<file path="src/rtl/xnor_window_sched_if.sv">
// Upstream activation/weight bit-pair stream (valid/ready) into the window scheduler.
interface xnor_window_sched_if;
  logic in_valid;
  logic in_ready;
  logic in_a;
  logic in_w;

  modport master (output in_valid, output in_a, output in_w, input in_ready);
  modport slave  (input in_valid, input in_a, input in_w, output in_ready);
endinterface

</file>
<file path="src/rtl/xnor_window_sched.sv">
// xnor_window_sched: feeds serial a/w into the registered wide XNOR stage and
// flags the cycle in which the datapath's x register holds a full WIDE-bit window.
// Optional feature: define XNOR_SCHED_BUBBLE_CNT_EN to add the bubble_cnt output.
module xnor_window_sched #(
  parameter int unsigned WIDE  = 72,
  parameter int unsigned LEN_W = 16
) (
  input  logic              clk,
  input  logic              reset,
  input  logic              start,
  input  logic [LEN_W-1:0]  job_len,
  output logic              busy,
  xnor_window_sched_if.slave up,
  output logic              a,
  output logic              w,
  output logic              x_valid,
  output logic [LEN_W-1:0]  win_idx,
  output logic              done
`ifdef XNOR_SCHED_BUBBLE_CNT_EN
  ,
  output logic [LEN_W-1:0]  bubble_cnt
`endif
);

  localparam int unsigned RUN_W = $clog2(WIDE + 1);

  localparam logic [1:0] S_IDLE  = 2'd0;
  localparam logic [1:0] S_LOAD  = 2'd1;
  localparam logic [1:0] S_DRAIN = 2'd2;

  logic [1:0]       state, state_n;
  logic [LEN_W-1:0] rem, rem_n;
  logic [RUN_W-1:0] run, run_n;
  logic [LEN_W-1:0] widx, widx_n;
  logic             drain_2nd, drain_2nd_n;
  logic             win_flag;
  logic             in_ready_c;
  logic             flag_d1;
  logic [LEN_W-1:0] idx_d1;

  // State and job counters.
  always_ff @(posedge clk or negedge reset) begin
    if (!reset) begin
      state     <= S_IDLE;
      rem       <= '0;
      run       <= '0;
      widx      <= '0;
      drain_2nd <= 1'b0;
    end else begin
      state     <= state_n;
      rem       <= rem_n;
      run       <= run_n;
      widx      <= widx_n;
      drain_2nd <= drain_2nd_n;
    end
  end

  // Next-state, acceptance, a/w drive and window-complete detection.
  always_comb begin
    state_n     = state;
    rem_n       = rem;
    run_n       = run;
    widx_n      = widx;
    drain_2nd_n = drain_2nd;
    win_flag    = 1'b0;
    in_ready_c  = 1'b0;
    a           = 1'b0;
    w           = 1'b0;
    case (state)
      S_IDLE: begin
        if (start) begin
          drain_2nd_n = 1'b0;
          if (job_len != '0) begin
            rem_n   = job_len;
            run_n   = '0;
            widx_n  = '0;
            state_n = S_LOAD;
          end else begin
            state_n = S_DRAIN;
          end
        end
      end
      S_LOAD: begin
        in_ready_c = 1'b1;
        if (up.in_valid) begin
          a     = up.in_a;
          w     = up.in_w;
          rem_n = rem - LEN_W'(1);
          run_n = (run == RUN_W'(WIDE)) ? run : run + RUN_W'(1);
          win_flag = (run_n == RUN_W'(WIDE));
          if (win_flag) widx_n = widx + LEN_W'(1);
          if (rem == LEN_W'(1)) begin
            state_n     = S_DRAIN;
            drain_2nd_n = 1'b0;
          end
        end else begin
          // Datapath shifts a zero pair regardless, so the window restarts.
          run_n = '0;
        end
      end
      S_DRAIN: begin
        if (drain_2nd) state_n = S_IDLE;
        else drain_2nd_n = 1'b1;
      end
      default: state_n = S_IDLE;
    endcase
  end

  // Two-stage delay line matching a/w_reg -> x latency of the datapath.
  always_ff @(posedge clk or negedge reset) begin
    if (!reset) begin
      flag_d1 <= 1'b0;
      x_valid <= 1'b0;
      idx_d1  <= '0;
      win_idx <= '0;
    end else begin
      flag_d1 <= win_flag;
      x_valid <= flag_d1;
      if (win_flag) idx_d1  <= widx;
      if (flag_d1)  win_idx <= idx_d1;
    end
  end

  assign up.in_ready = in_ready_c;
  assign busy        = (state != S_IDLE);
  assign done        = (state == S_DRAIN) && drain_2nd;

`ifdef XNOR_SCHED_BUBBLE_CNT_EN
  // Saturating count of LOAD cycles without an upstream bit pair.
  always_ff @(posedge clk or negedge reset) begin
    if (!reset) begin
      bubble_cnt <= '0;
    end else if (state == S_IDLE && start) begin
      bubble_cnt <= '0;
    end else if (state == S_LOAD && !up.in_valid && bubble_cnt != '1) begin
      bubble_cnt <= bubble_cnt + LEN_W'(1);
    end
  end
`endif

endmodule
</file>
<file path="src/flat_wrapper.sv">
// flat-port wrapper written by rule: the top's interface ports become plain ports
module xnor_window_sched_flat 
#(
  parameter int unsigned WIDE  = 72,
  parameter int unsigned LEN_W = 16
)
  (clk, reset, start, job_len, busy, a, w, x_valid, win_idx, done, up_in_valid, up_in_a, up_in_w, up_in_ready);
  xnor_window_sched_if up_i ();
  input  logic clk;
  input  logic reset;
  input  logic start;
  input  logic [LEN_W-1:0] job_len;
  output logic busy;
  output logic a;
  output logic w;
  output logic x_valid;
  output logic [LEN_W-1:0] win_idx;
  output logic done;
  input wire logic [$bits(up_i.in_valid)-1:0] up_in_valid;
  input wire logic [$bits(up_i.in_a)-1:0] up_in_a;
  input wire logic [$bits(up_i.in_w)-1:0] up_in_w;
  output wire logic [$bits(up_i.in_ready)-1:0] up_in_ready;
  assign up_i.in_valid = up_in_valid;
  assign up_i.in_a = up_in_a;
  assign up_i.in_w = up_in_w;
  assign up_in_ready = up_i.in_ready;
  xnor_window_sched #(.WIDE(WIDE), .LEN_W(LEN_W)) u_core (.clk(clk), .reset(reset), .start(start), .job_len(job_len), .busy(busy), .up(up_i), .a(a), .w(w), .x_valid(x_valid), .win_idx(win_idx), .done(done));
endmodule
</file>
<file path="config.mk">
export PLATFORM = ihp-sg13g2
export DESIGN_NAME = xnor_window_sched_flat
export DESIGN_NICKNAME = d
export VERILOG_FILES = /design/src/rtl/xnor_window_sched_if.sv /design/src/rtl/xnor_window_sched.sv /design/src/flat_wrapper.sv
export SDC_FILE = /design/constraint.sdc
export NUM_CORES = 1
export LEC_CHECK = 0
export BUFFER_PORTS_ARGS = -buffer_cell sg13g2_buf_2
export CAP_MARGIN = 20
export CORE_MARGIN = 35
export CORE_UTILIZATION = 53
export DETAILED_ROUTE_END_ITERATION = 8
export GPL_TIMING_DRIVEN = 0
export PLACE_DENSITY = 0.73
export SETUP_SLACK_MARGIN = 0.1
export SLEW_MARGIN = 10
export SYNTH_ARGS = -nofsm -noshare
export SYNTH_HDL_FRONTEND = slang
export SYNTH_SLANG_ARGS = --single-unit
export TNS_END_PERCENT = 10
</file>
<file path="constraint.sdc">
create_clock -name clk -period 2.7 [get_ports clk]
set_input_delay 0.135 -clock clk [delete_from_list [all_inputs] [get_ports clk]]
set_output_delay 0.135 -clock clk [all_outputs]
set_load 0.01 [all_outputs]
</file>
# After elaboration in Yosys (flattened, before gate mapping)
# Index checks and enable logic that the tools add are counted.
op_classes:
  add_sub_neg: 3
  eq_ne: 11
  n_mux: 31
  n_reduce_logical: 11
ops:
  columns: ["cell", "count"]
  rows:
  - ["16-bit 2-to-1 mux", 7]
  - ["16-bit one-hot mux with 2 select lines", 2]
  - ["7-bit 2-to-1 mux", 4]
  - ["16-bit by 1-bit adder with 16-bit output (second input constant)", 1]
  - ["16-bit by 1-bit == test with 1-bit output (second input constant)", 1]
  - ["16-bit nonzero test", 1]
  - ["16-bit by 1-bit subtractor with 16-bit output (second input constant)", 1]
  - ["7-bit == test (second input constant)", 2]
  - ["7-bit one-hot mux with 2 select lines", 1]
  - ["4-bit AND reduction", 3]
  - ["1-bit 2-to-1 mux", 10]
  - ["2-bit 2-to-1 mux", 5]
  - ["2-bit by 1-bit inequality test with 1-bit output (second input constant)", 4]
  - ["7-bit by 1-bit adder with 7-bit output (second input constant)", 1]
  - ["2-bit one-hot mux with 3 select lines", 1]
  - ["5-bit AND reduction", 1]
  - ["2-bit inequality test (second input constant)", 2]
  - ["2-bit nonzero test", 2]
  - ["1-bit one-hot mux with 3 select lines", 1]
  - ["3-bit AND reduction", 1]
  - ["3-bit nonzero test", 1]
  - ["2-bit by 1-bit == test with 1-bit output (second input constant)", 1]
  - ["2-bit == test (second input constant)", 1]
  - ["2-bit logical NOT", 1]
  - ["1-bit logical AND", 1]
word_totals:
  register_bits: 76
  in_bits: 22
  output_inout_bits: 22
  word_cells: 65

# Longest topological paths before layout
# Gate-level depths: netlist of run 1.
logic_depth:
  depth_word: 6
  ltp_mapped: 9
  mapped_depth_nobuf: 7

# Worst setup path before layout of run 1
# Ideal clock, no wire load.
synth_path:
  kind: "flip-flop to flip-flop"
  startpoint: "reg u_core.widx[0]"
  endpoint: "reg u_core.widx[14]"
  arrival_time_ns: 1.056
  required_time_ns: 2.581
  setup_slack_ns: 1.525
  stages_incl_launch_ff: 6
  n_path_buf: 0
  cell_sequence: "dfrbpq_1 -> nand4_1 -> or4_1 -> or2_1 -> or4_1 -> nand3_1"
synth_via:
  elab_chain_len: 4
synth_lines:
  columns: ["element", "line_no", "text"]
  rows:
  - ["start, declared", "xnor_window_sched.sv:34", "logic [LEN_W-1:0] widx, widx_n;"]
  - ["start signal, assigned", "xnor_window_sched.sv:53", "widx <= widx_n;"]
  - ["16-bit by 1-bit adder with 16-bit output", "xnor_window_sched.sv:91", "if (win_flag) widx_n = widx + LEN_W'(1);"]
  - ["16-bit 2-to-1 mux", "xnor_window_sched.sv:91", null]
  - ["16-bit 2-to-1 mux", "xnor_window_sched.sv:85", "if (up.in_valid) begin"]
  - ["16-bit one-hot mux with 2 select lines", "xnor_window_sched.sv:69", "case (state)"]
# No other way between the ends. The select of a mux whose other input is x is not followed.
# A chain may end at the register's enable or synchronous reset.

# Final worst setup path of run 1
layout_path:
  startpoint: "reg u_core.state[1]"
  endpoint: "reg u_core.idx_d1[3]"
layout_via:
  elab_chain_len: 2
layout_lines:
  columns: ["element", "line_no", "text"]
  rows:
  - ["start, declared", "xnor_window_sched.sv:31", "logic [1:0] state, state_n;"]
  - ["start signal, assigned", "xnor_window_sched.sv:50", "state <= state_n;"]
  - ["2-bit by 1-bit == test with 1-bit output", "xnor_window_sched.sv:69", null]
  - ["1-bit 2-to-1 mux", "xnor_window_sched.sv:69", null]
  - ["end signal, assigned", "xnor_window_sched.sv:119", "if (win_flag) idx_d1 <= widx;"]
  - ["end, declared", "xnor_window_sched.sv:39", "logic [LEN_W-1:0] idx_d1;"]
# No other way between the ends.

==> key figures, run 1 <==
Outcome
  • Outcome: complete, but fails checks
  • Failing checks: max-fanout violations

Drt
  • Vias: ~3500
  • WL/cell: 28.9 microns
  • Vias/cell: 6.78
  • Starting DRT DRC Count: ~290
  • Drc violations: 0
  • Post-Route WL: ~15000 microns
  • Pre-Repair DR Iteration Count: 4
  • Antenna-violating nets left: 0

Clock network
  • H-tree Lvls: 4
  • TritonCTS clock tree: done
  • Clock slew at reported path FFs: 0.03 ns
  • CTS Sinks: 76
  • Cts repair resizes: 0
  • Clk Latency, worst-skew pair: 0.33 ns
  • Root buf cell: buf_4
  • Cts hold-fix bufs: 0
  • Num CTS Buffers: 17
  • Post-CTS Setup Inserts: 0
  • Max clock buf depth: 2

Run
  • Maxcap violations: 0

Setup path
  • Crit. End Element: flop
  • R2R Path End: u_core.idx_d1[3]
  • WP data required: 2.90 ns
  • Number of cells on the worst reg-to-reg path: 11
  • Crit Path Category: reg2reg
  • R2r setup slk: approximately 0.92 ns
  • WP data arrival: around 2.0 ns
  • Crit-path max FO: 8
  • RR Startpoint: u_core.state[1]
  • Worst setup SP type: flop

Layout
  • Share of cells above drive strength 1: between 10% and 20%
  • Diode count: 0
  • Area Growth Syn to Fin: 15.1%
  • Finished layout cell area: ~8100 sq um
  • Multi-input gate area: approximately 3000 sq um
  • Nets@finish: 532
  • FILL cells: roughly 630
  • Reg area: between 3000 and 4000 sq um
  • Layout Cells excl Fill: around 500

STA
  • Max-fanout violation count: 1
  • Final setup vio count: 0
  • Hold Slack: around 0.035 ns
  • Min cycle time layout: around 1.8 ns
  • Setup TNS Final: 0 ns
  • Worst Slack Setup Final: approximately 0.92 ns
  • Count of final max-slew check failures: 0
  • RSZ-0062 raised after global routing: no
  • Worst relative slew slack: around four fifths
  • Clk_skew: between 0.004 and 0.005 ns
  • Final Hold Viols: 0
  • Fmax: 562 MHz
  • Period utilisation layout: around 66%
  • Worst Tran Pin Value: about 0.47 ns

Yosys
  • Synth top area cells: dfrbpq_1 (53%), o21ai_1 (8.5%), mux2_1 (5.9%)
  • Synth unique cells: 29
  • Mapped Nets: 435
  • Post-synth top area share: about 53%
  • Synthesis-stage register bit count: 76
  • Register area share after synthesis: 53.0%
  • Post-synthesis simple-gate area fraction: between 20% and 30%
  • Largest family of logic cells by synthesized area: simple AND/OR/NAND/NOR gates
  • Xor and xnor area share after synthesis: 0%
  • Top post-synthesis cells by count: dfrbpq_1 (76), o21ai_1 (66), nand2_1 (33), nand3_1 (26), nor2_1 (25)
  • Syn_area_per_cell: roughly 17 sq um
  • Syn. warnings: 1
  • Most common flop cell mapped by yosys: dfrbpq_1
  • Count leader, synth: dfrbpq_1
  • Synth area leader: dfrbpq_1
  • Cell area after synthesis: approximately 7000 sq um
  • Gate Count Post-Synth: 413
  • Mux share of post-synthesis cell area: ~5.9%
  • Complex-gate fraction of the synthesized area: roughly 16%

Floorplan
  • Initial Utilization: roughly 56%
  • Tap cells: 0
  • I/O pin cnt: between 40 and 50
  • # rows: 29
  • Die area: approximately 34000 sq um
  • Core Footprint: 12600 sq um
  • Die Height: roughly 190 microns
  • Die width: approximately 190 microns

Min path
  • Hold depth: 3
  • Worst hold path endpoint: u_core.rem[11]
  • Worst min path class: in2reg
  • Worst hold start: job_len[11]

Pwr
  • Leakage: roughly 320 nW
  • VDD IR max: about 0.0037 V
  • Power Dens Cells: ~340 nW/um^2

Global route
  • Gr ovfl total: 0
  • Initial antenna violation count: 0
  • Pin count of the biggest net entering global routing: 17
  • Vias in the first global route: ~3400
  • Total Routing Usage GR: slightly below 6%
  • First-pass GRT wire length: 22700 microns

Placed design
  • Placed cells: approximately 500
  • GPL Wtd Cong: ~0.51
  • Area post-placement: between 7000 and 8000 sq um
  • Post-DP HPWL: roughly 12000 microns
  • Post-Place Worst Slack: roughly 0.93 ns
  • Buffers on Ports: between 40 and 50
[report_power, final]
| part | switching (mW) | internal [mW] | total (mW) |
|---|---|---|---|
| Sequential | 0.0748 | 1.67 | 1.75 |
| Clock | 0.301 | 0.450 | 0.752 |
| Combinational | 0.160 | 0.0962 | 0.256 |
| Total | 0.536 | 2.22 | 2.76 |
[area by class of cell]
cell class | count | area share, %
inverter | 24 | 1.64
multi-input combinational | 290 | 37.0
clock buffer | 17 | 4.85
timing repair buffer | 78 | 7.97
buffer | 23 | 2.27
clock inverter | 4 | 0.269
sequential | 76 | 46.1
[critical path: stages, from the launching register on]
cell and delay (ns):
dfrbpq_1 0.18, nand2b_1 0.08, buf_2 0.13, inv_2 0.06
buf_1 0.19, nand4_1 0.17, a21o_1 0.16, buf_2 0.09
buf_1 0.14, buf_1 0.14, buf_1 0.18, o21ai_1 0.12
[metal layers]
metal / GRT usage, % / routed length, microns
Metal2: 14.7 / 7300
Metal3: 9.09 / 6670
Metal4: 0 / 805
Metal5: 0 / 0
[flip-flops by register name (all words and copies together), names as in the netlist]
signal and flops:
u_core.drain_2nd 1, u_core.flag_d1 1, u_core.idx_d1 16, u_core.rem 16, u_core.run 7, u_core.state 2
u_core.widx 16, u_core.win_idx 16, u_core.x_valid 1
[metrics by stage]
stage                     utilization [%]  total power [mW]
after floorplan                         -              1.90
after global placement               59.0              1.99
after detailed placement             61.0              2.01
after CTS                            64.3              2.76
after global routing                 64.3              2.85
final                                64.3              2.76
[cell families after synthesis]
logic type	after synthesis
simple gates	153
compound gates	114
flops	76
buf+inv	47
mux	23
[how the worst max path moves through the flow]
stage                     from                end  slack, ns  depth (start not counted)
2_1_floorplan   u_core.widx[0]    u_core.widx[14]       1.53                          5
3_3_place_gp        job_len[3]      u_core.run[5]       1.20                          7
3_5_place_dp   u_core.state[1]  u_core.idx_d1[11]       0.93                         11
4_1_cts        u_core.state[1]  u_core.idx_d1[11]       0.91                         11
5_1_grt        u_core.state[1]  u_core.idx_d1[10]       0.79                         11
6_report       u_core.state[1]   u_core.idx_d1[3]       0.92                         11
[layout by cell type, fill, tap and decap left out, types with 9 or more instances in the layout]
master / n
nand4_1: 10
and2_1: 9
a22oi_1: 23
nor2_1: 25
inv_1: 27
or4_1: 9
nand3_1: 26
buf_8: 16
a21oi_1: 19
buf_1: 49
dfrbpq_1: 76
nand2_1: 33
mux2_1: 23
buf_2: 52
o21ai_1: 66
Power figures use the tool's default switching activity.
==> run 2, diff against run 1 <==
==> constraint.sdc (replaced) <==
create_clock -name clk -period 1.83 [get_ports clk]
set_input_delay 0.0915 -clock clk [delete_from_list [all_inputs] [get_ports clk]]
set_output_delay 0.0915 -clock clk [all_outputs]
set_load 0.01 [all_outputs]
==> run 2 against run 1 <==
  * Sequential cell count stayed put
  * Die area stayed put
  * Critical path depth shrank 2
  * Clock power is 48% higher
  * Power grew 48%
  * Combinational power up 52%
  * Global-route usage unchanged
  * Core utilization is 0.89 points higher
  * The flow still finishes with violations (max-fanout violations)
  * Sequential power is 47% higher
  * Critical endpoint is now u_core.run[4]
==> key figures, run 2 (same netlist as run 1, synthesis figures left out) <==
Outcome
  • Outcome: complete, but fails checks
  • Failing checks: max-fanout violations

Floorplan
  • I/O pin cnt: 44
  • Core Footprint: ~13000 sq um
  • Die area: 34300 sq um
  • Die width: ~190 microns
  • Die Height: 185 microns
  • # rows: 29
  • Tap cells: 0
  • Initial Utilization: about 56%

Setup path
  • Crit-path max FO: 8
  • WP data arrival: around 1.9 ns
  • Crit. End Element: flop
  • RR Startpoint: u_core.state[1]
  • Worst setup startpoint: job_len[0]
  • WP data required: a little over 2 ns
  • Worst setup SP type: input port
  • R2r setup slk: roughly 0.23 ns
  • Crit Path Category: in2reg

Clock network
  • Clk Latency, worst-skew pair: approximately 0.33 ns
  • Max clock buf depth: 2
  • TritonCTS clock tree: done
  • CTS Sinks: 76
  • Clock slew at reported path FFs: about 0.03 ns
  • Root buf cell: buf_4
  • Num CTS Buffers: 17
  • H-tree Lvls: 4

STA
  • Count of final max-slew check failures: 0
  • Min cycle time layout: roughly 1.7 ns
  • Worst relative slew slack: a little over four fifths
  • Final setup vio count: 0
  • Setup TNS Final: 0 ns
  • Clk_skew: between 0.004 and 0.005 ns
  • RSZ-0062 raised after global routing: yes
  • Final Hold Viols: 0
  • Max-fanout violation count: 1
  • Worst Tran Pin Value: 0.385 ns
  • Period utilisation layout: between 90 and 100%
  • Fmax: 596 MHz
  • Hold Slack: about 0.022 ns

Layout
  • Share of cells above drive strength 1: 15.6%
  • FILL cells: ~620
  • Layout Cells excl Fill: 520
  • Final design utilization: 65.2%
  • Commonest non-fill, non-tap cell in the layout: dfrbpq_1
  • Nets@finish: 540
  • Area Growth Syn to Fin: 16.7%
  • Diode count: 0
  • Most frequent cells in the layout: dfrbpq_1 (76), o21ai_1 (66), buf_2 (57), buf_1 (47), nand2_1 (33)

Drt
  • Vias/cell: between 6 and 7
  • Vias: between 3000 and 4000
  • WL/cell: 28.7 microns
  • Metal2 wire length: roughly 7500 microns
  • Top sig layer: Metal4
  • Post-Route WL: around 15000 microns
  • Metal4 WL post-DR: about 710 microns
  • Drc violations: 0
  • Starting DRT DRC Count: approximately 240
  • Routed Metal3 length: about 6700 microns
  • Pre-Repair DR Iteration Count: 5
  • Antenna-violating nets left: 0

Placed design
  • Post-DP HPWL: approximately 12000 microns
  • Buffers on Ports: 43
  • Placed cells: approximately 490
  • GPL Wtd Cong: approximately 0.51

Pwr
  • Leakage: about 320 nW
  • VDD IR max: ~0.0063 V
  • Overall power: a little over 4 mW
  • Power Dens Cells: approximately 500 nW/um^2

Global route
  • Vias in the first global route: 3418
  • Initial antenna violation count: 0
  • First-pass GRT wire length: about 23000 microns
  • Pin count of the biggest net entering global routing: 17
  • Total Routing Usage GR: approximately 5.8%
  • Gr ovfl total: 0

Min path
  • Worst min path class: in2reg
  • Worst hold start: job_len[2]

Run
  • Maxcap violations: 0
[run 2: cell count changes in the layout (fill, tap and decap cells not counted), sizes merged]
cell and change:
buf +3, dlygate4sd3 +5
[run 2: area by class of cell]
cell class              count  area, sq um  area share [%]
repair buffers             86          757            9.23
plain buffers              23          183            2.24
flip-flops and latches     76         3720            45.4
multi-input cells         290         2990            36.5
clock inverters             4         21.8           0.266
inverters                  24          132            1.62
clock buffers              17          392            4.78
[run 2: path summary, 6_finish.rpt]
path,endpoint,cells after the start
max,u_core.run[4],9
min,u_core.rem[2],3
max reg2reg,u_core.idx_d1[3],11
min reg2reg,u_core.x_valid,0
max in group asynchronous,u_core.win_idx[12],6
min in group asynchronous,u_core.run[2],3
[run 2: worst max-delay path, cell delays in order]
cell and delay (ns):
dlygate4sd3_1 0.36, buf_2 0.09, nor4_2 0.15, nand4_1 0.33, o21ai_1 0.30, buf_2 0.17, buf_1 0.21, o21ai_1 0.11
o21ai_1 0.05
[run 2: routing by layer]
layer / vias to the layer above / GRT usage, %
Metal5: - / 0
Metal4: 0 / 0
Metal3: 141 / 9.12
Metal2: 1684 / 14.6
Metal1: 1768 / -
[run 2: stage by stage]
step	setup WS, ns	cell area (sq um)
after floorplan	0.655	7030
after global routing	0.0712	8200
after global placement	0.372	7420
after CTS	0.115	8140
after detailed placement	0.0567	7670
final	0.153	8200
[run 2: timing repair]
item | 4_1_cts | 5_1_grt
resized for setup | 1 | 3
gates cloned | 0 | 0
setup endpoints to repair | 10 | 25
hold buffers | 3 | 2
setup buffers | 0 | 3
pin swaps | 0 | 2
endpoints found under the hold margin | 3 | 2
[run 2: where the power goes]
| group | total [mW] | switching (mW) | internal [mW] |
|---|---|---|---|
| logic | 0.390 | 0.239 | 0.150 |
| clock network | 1.11 | 0.446 | 0.665 |
| registers | 2.58 | 0.111 | 2.47 |
| total | 4.08 | 0.796 | 3.28 |
==> run 3, diff against run 2 <==
==> constraint.sdc (replaced) <==
create_clock -name clk -period 1.83 [get_ports clk]
set_input_delay 0.183 -clock clk [delete_from_list [all_inputs] [get_ports clk]]
set_output_delay 0.183 -clock clk [all_outputs]
set_load 0.01 [all_outputs]
==> run 3 against run 2 <==
  * The flow still finishes with violations (max-fanout violations)
  * Power down 0.33%
  * Register-to-register slack lost 0.09 ns
  * Core utilization fell by 0.82 points
  * Sequential cell count unchanged
  * Final area down 1.3%
  * Critical path depth down 1
  * Via count fell by 2.4%
  * Critical path type is now reg2reg
  * Highest routed layer unchanged
==> key figures, run 3 (same netlist as run 1, synthesis figures left out) <==
Outcome
  • Outcome: complete, but fails checks
  • Failing checks: max-fanout violations

Floorplan
  • Tap cells: 0
  • Initial Utilization: approximately 56%
  • # rows: 29
  • Die area: around 34000 sq um
  • I/O pin cnt: 44
  • Die Height: 185 microns
  • Die width: roughly 190 microns
  • Core Footprint: around 13000 sq um

Drt
  • Vias: 3508
  • Antenna-violating nets left: 0
  • WL/cell: ~29 microns
  • Starting DRT DRC Count: around 300
  • Pre-Repair DR Iteration Count: 5
  • Post-Route WL: 14900 microns
  • Vias/cell: 6.85
  • Drc violations: 0

Layout
  • Commonest non-fill, non-tap cell in the layout: dfrbpq_1
  • Diode count: 0
  • Finished layout cell area: between 8000 and 9000 sq um
  • Share of cells above drive strength 1: ~16%
  • Nets@finish: 532
  • Area Growth Syn to Fin: 15.2%
  • Most frequent cells in the layout: dfrbpq_1 (76), o21ai_1 (66), buf_2 (55), buf_1 (46), nand2_1 (33)
  • Final design utilization: around 64%

Placed design
  • Post-DP HPWL: 11600 microns
  • Area post-placement: between 7000 and 8000 sq um
  • Buffers on Ports: 43
  • GPL Wtd Cong: between 0.5 and 0.6
  • Post-Place Worst Slack: approximately 0.057 ns

Clock network
  • Clk Latency, worst-skew pair: around 0.33 ns
  • Cts hold-fix bufs: 0
  • CTS Sinks: 76
  • Post-CTS Setup Inserts: 0
  • Cts repair resizes: 1
  • H-tree Lvls: 4
  • Root buf cell: buf_4
  • Max clock buf depth: 2
  • TritonCTS clock tree: done
  • Clock slew at reported path FFs: approximately 0.040 ns
  • Num CTS Buffers: 17

Global route
  • First-pass GRT wire length: roughly 23000 microns
  • Total Routing Usage GR: between 5 and 6%
  • Routing usage on Metal3: 9.09%
  • Gr ovfl total: 0
  • GRT Max-Usage Layer: Metal2
  • Metal4 GRT Util: 0%
  • GRT Metal2 Usage: 14.7%
  • Initial antenna violation count: 0
  • Pin count of the biggest net entering global routing: 17
  • Vias in the first global route: between 3000 and 4000

Setup path
  • R2r setup slk: 0.14 ns
  • Most used cell, CP: buf_1
  • Crit-path max cell delay: around 0.43 ns
  • Crit-path max FO: 8
  • Crit Path Category: reg2reg
  • WP data required: a little over 2 ns
  • WP data arrival: about 1.9 ns
  • Crit. End Element: flop
  • RR Startpoint: u_core.state[0]
  • Worst setup SP type: flop
  • Cells along the critical path: buf_2 -> buf_1 -> nand2_1 -> a221oi_1 -> buf_1 -> buf_1 -> o21ai_1 -> a22oi_1
  • CP max-delay cell: a221oi_1
  • Worst setup startpoint: u_core.state[0]

Min path
  • Worst hold start: job_len[11]
  • Worst min path class: in2reg

Run
  • Maxcap violations: 0

STA
  • Worst Tran Pin Value: approximately 0.47 ns
  • Count of final max-slew check failures: 0
  • Setup TNS Final: 0 ns
  • Fmax: between 500 and 600 MHz
  • Period utilisation layout: between 90 and 100%
  • Clk_skew: ~0.0044 ns
  • Worst Slack Setup Final: about 0.14 ns
  • Final Hold Viols: 0
  • RSZ-0062 raised after global routing: yes
  • Hold Slack: 0.0829 ns
  • Worst relative slew slack: about 81%
  • Min cycle time layout: between 1.5 and 2 ns
  • Final setup vio count: 0
  • Max-fanout violation count: 1

Pwr
  • VDD IR max: about 0.0055 V
  • Power Dens Cells: 503 nW/um^2
  • Leakage: ~320 nW
run 3: changes by cell type in the layout (fill, tap and decap cells not counted), sizes merged:
cell	delta
buf	-3
dlygate4sd3	-5
run 3: final timing paths:
path / end / depth (start not counted)
min in group asynchronous: u_core.run[2] / 3
max: u_core.rem[6] / 8
max reg2reg: u_core.rem[6] / 8
max in group asynchronous: u_core.win_idx[12] / 6
min: u_core.rem[11] / 3
min reg2reg: u_core.x_valid / 0
run 3: layout make-up:
type | count | area [sq um]
plain buffers | 23 | 183
clock buffers | 17 | 392
clock inverters | 4 | 21.8
fillers | 630 | 4480
inverters | 24 | 132
multi-input cells | 290 | 2990
flip-flops and latches | 76 | 3720
repair buffers | 78 | 650
run 3: report_power, final:
part,internal (mW),total (mW),switching (mW)
clock network,0.665,1.11,0.444
registers,2.47,2.58,0.110
logic,0.143,0.380,0.237
total,3.28,4.07,0.791
run 3: metal layers:
layer	share of wire, %	wire length [microns]
Metal5	0	0
Metal4	4.5	671
Metal3	45	6690
Metal2	50	7500
run 3: critical path, delay by kind of cell, from the launching register on:
family | cells | cell delay [ns]
compound gates | 3 | 0.61
buf+inv | 4 | 0.65
flops | 1 | 0.18
simple gates | 1 | 0.12
run 3: per-stage QoR:
stage          std cells  total power, mW
3_3_place_gp         456             2.93
6_report             512             4.07
3_5_place_dp         491             2.97
5_1_grt              512             4.21
4_1_cts              512             4.07
2_1_floorplan        413             2.81
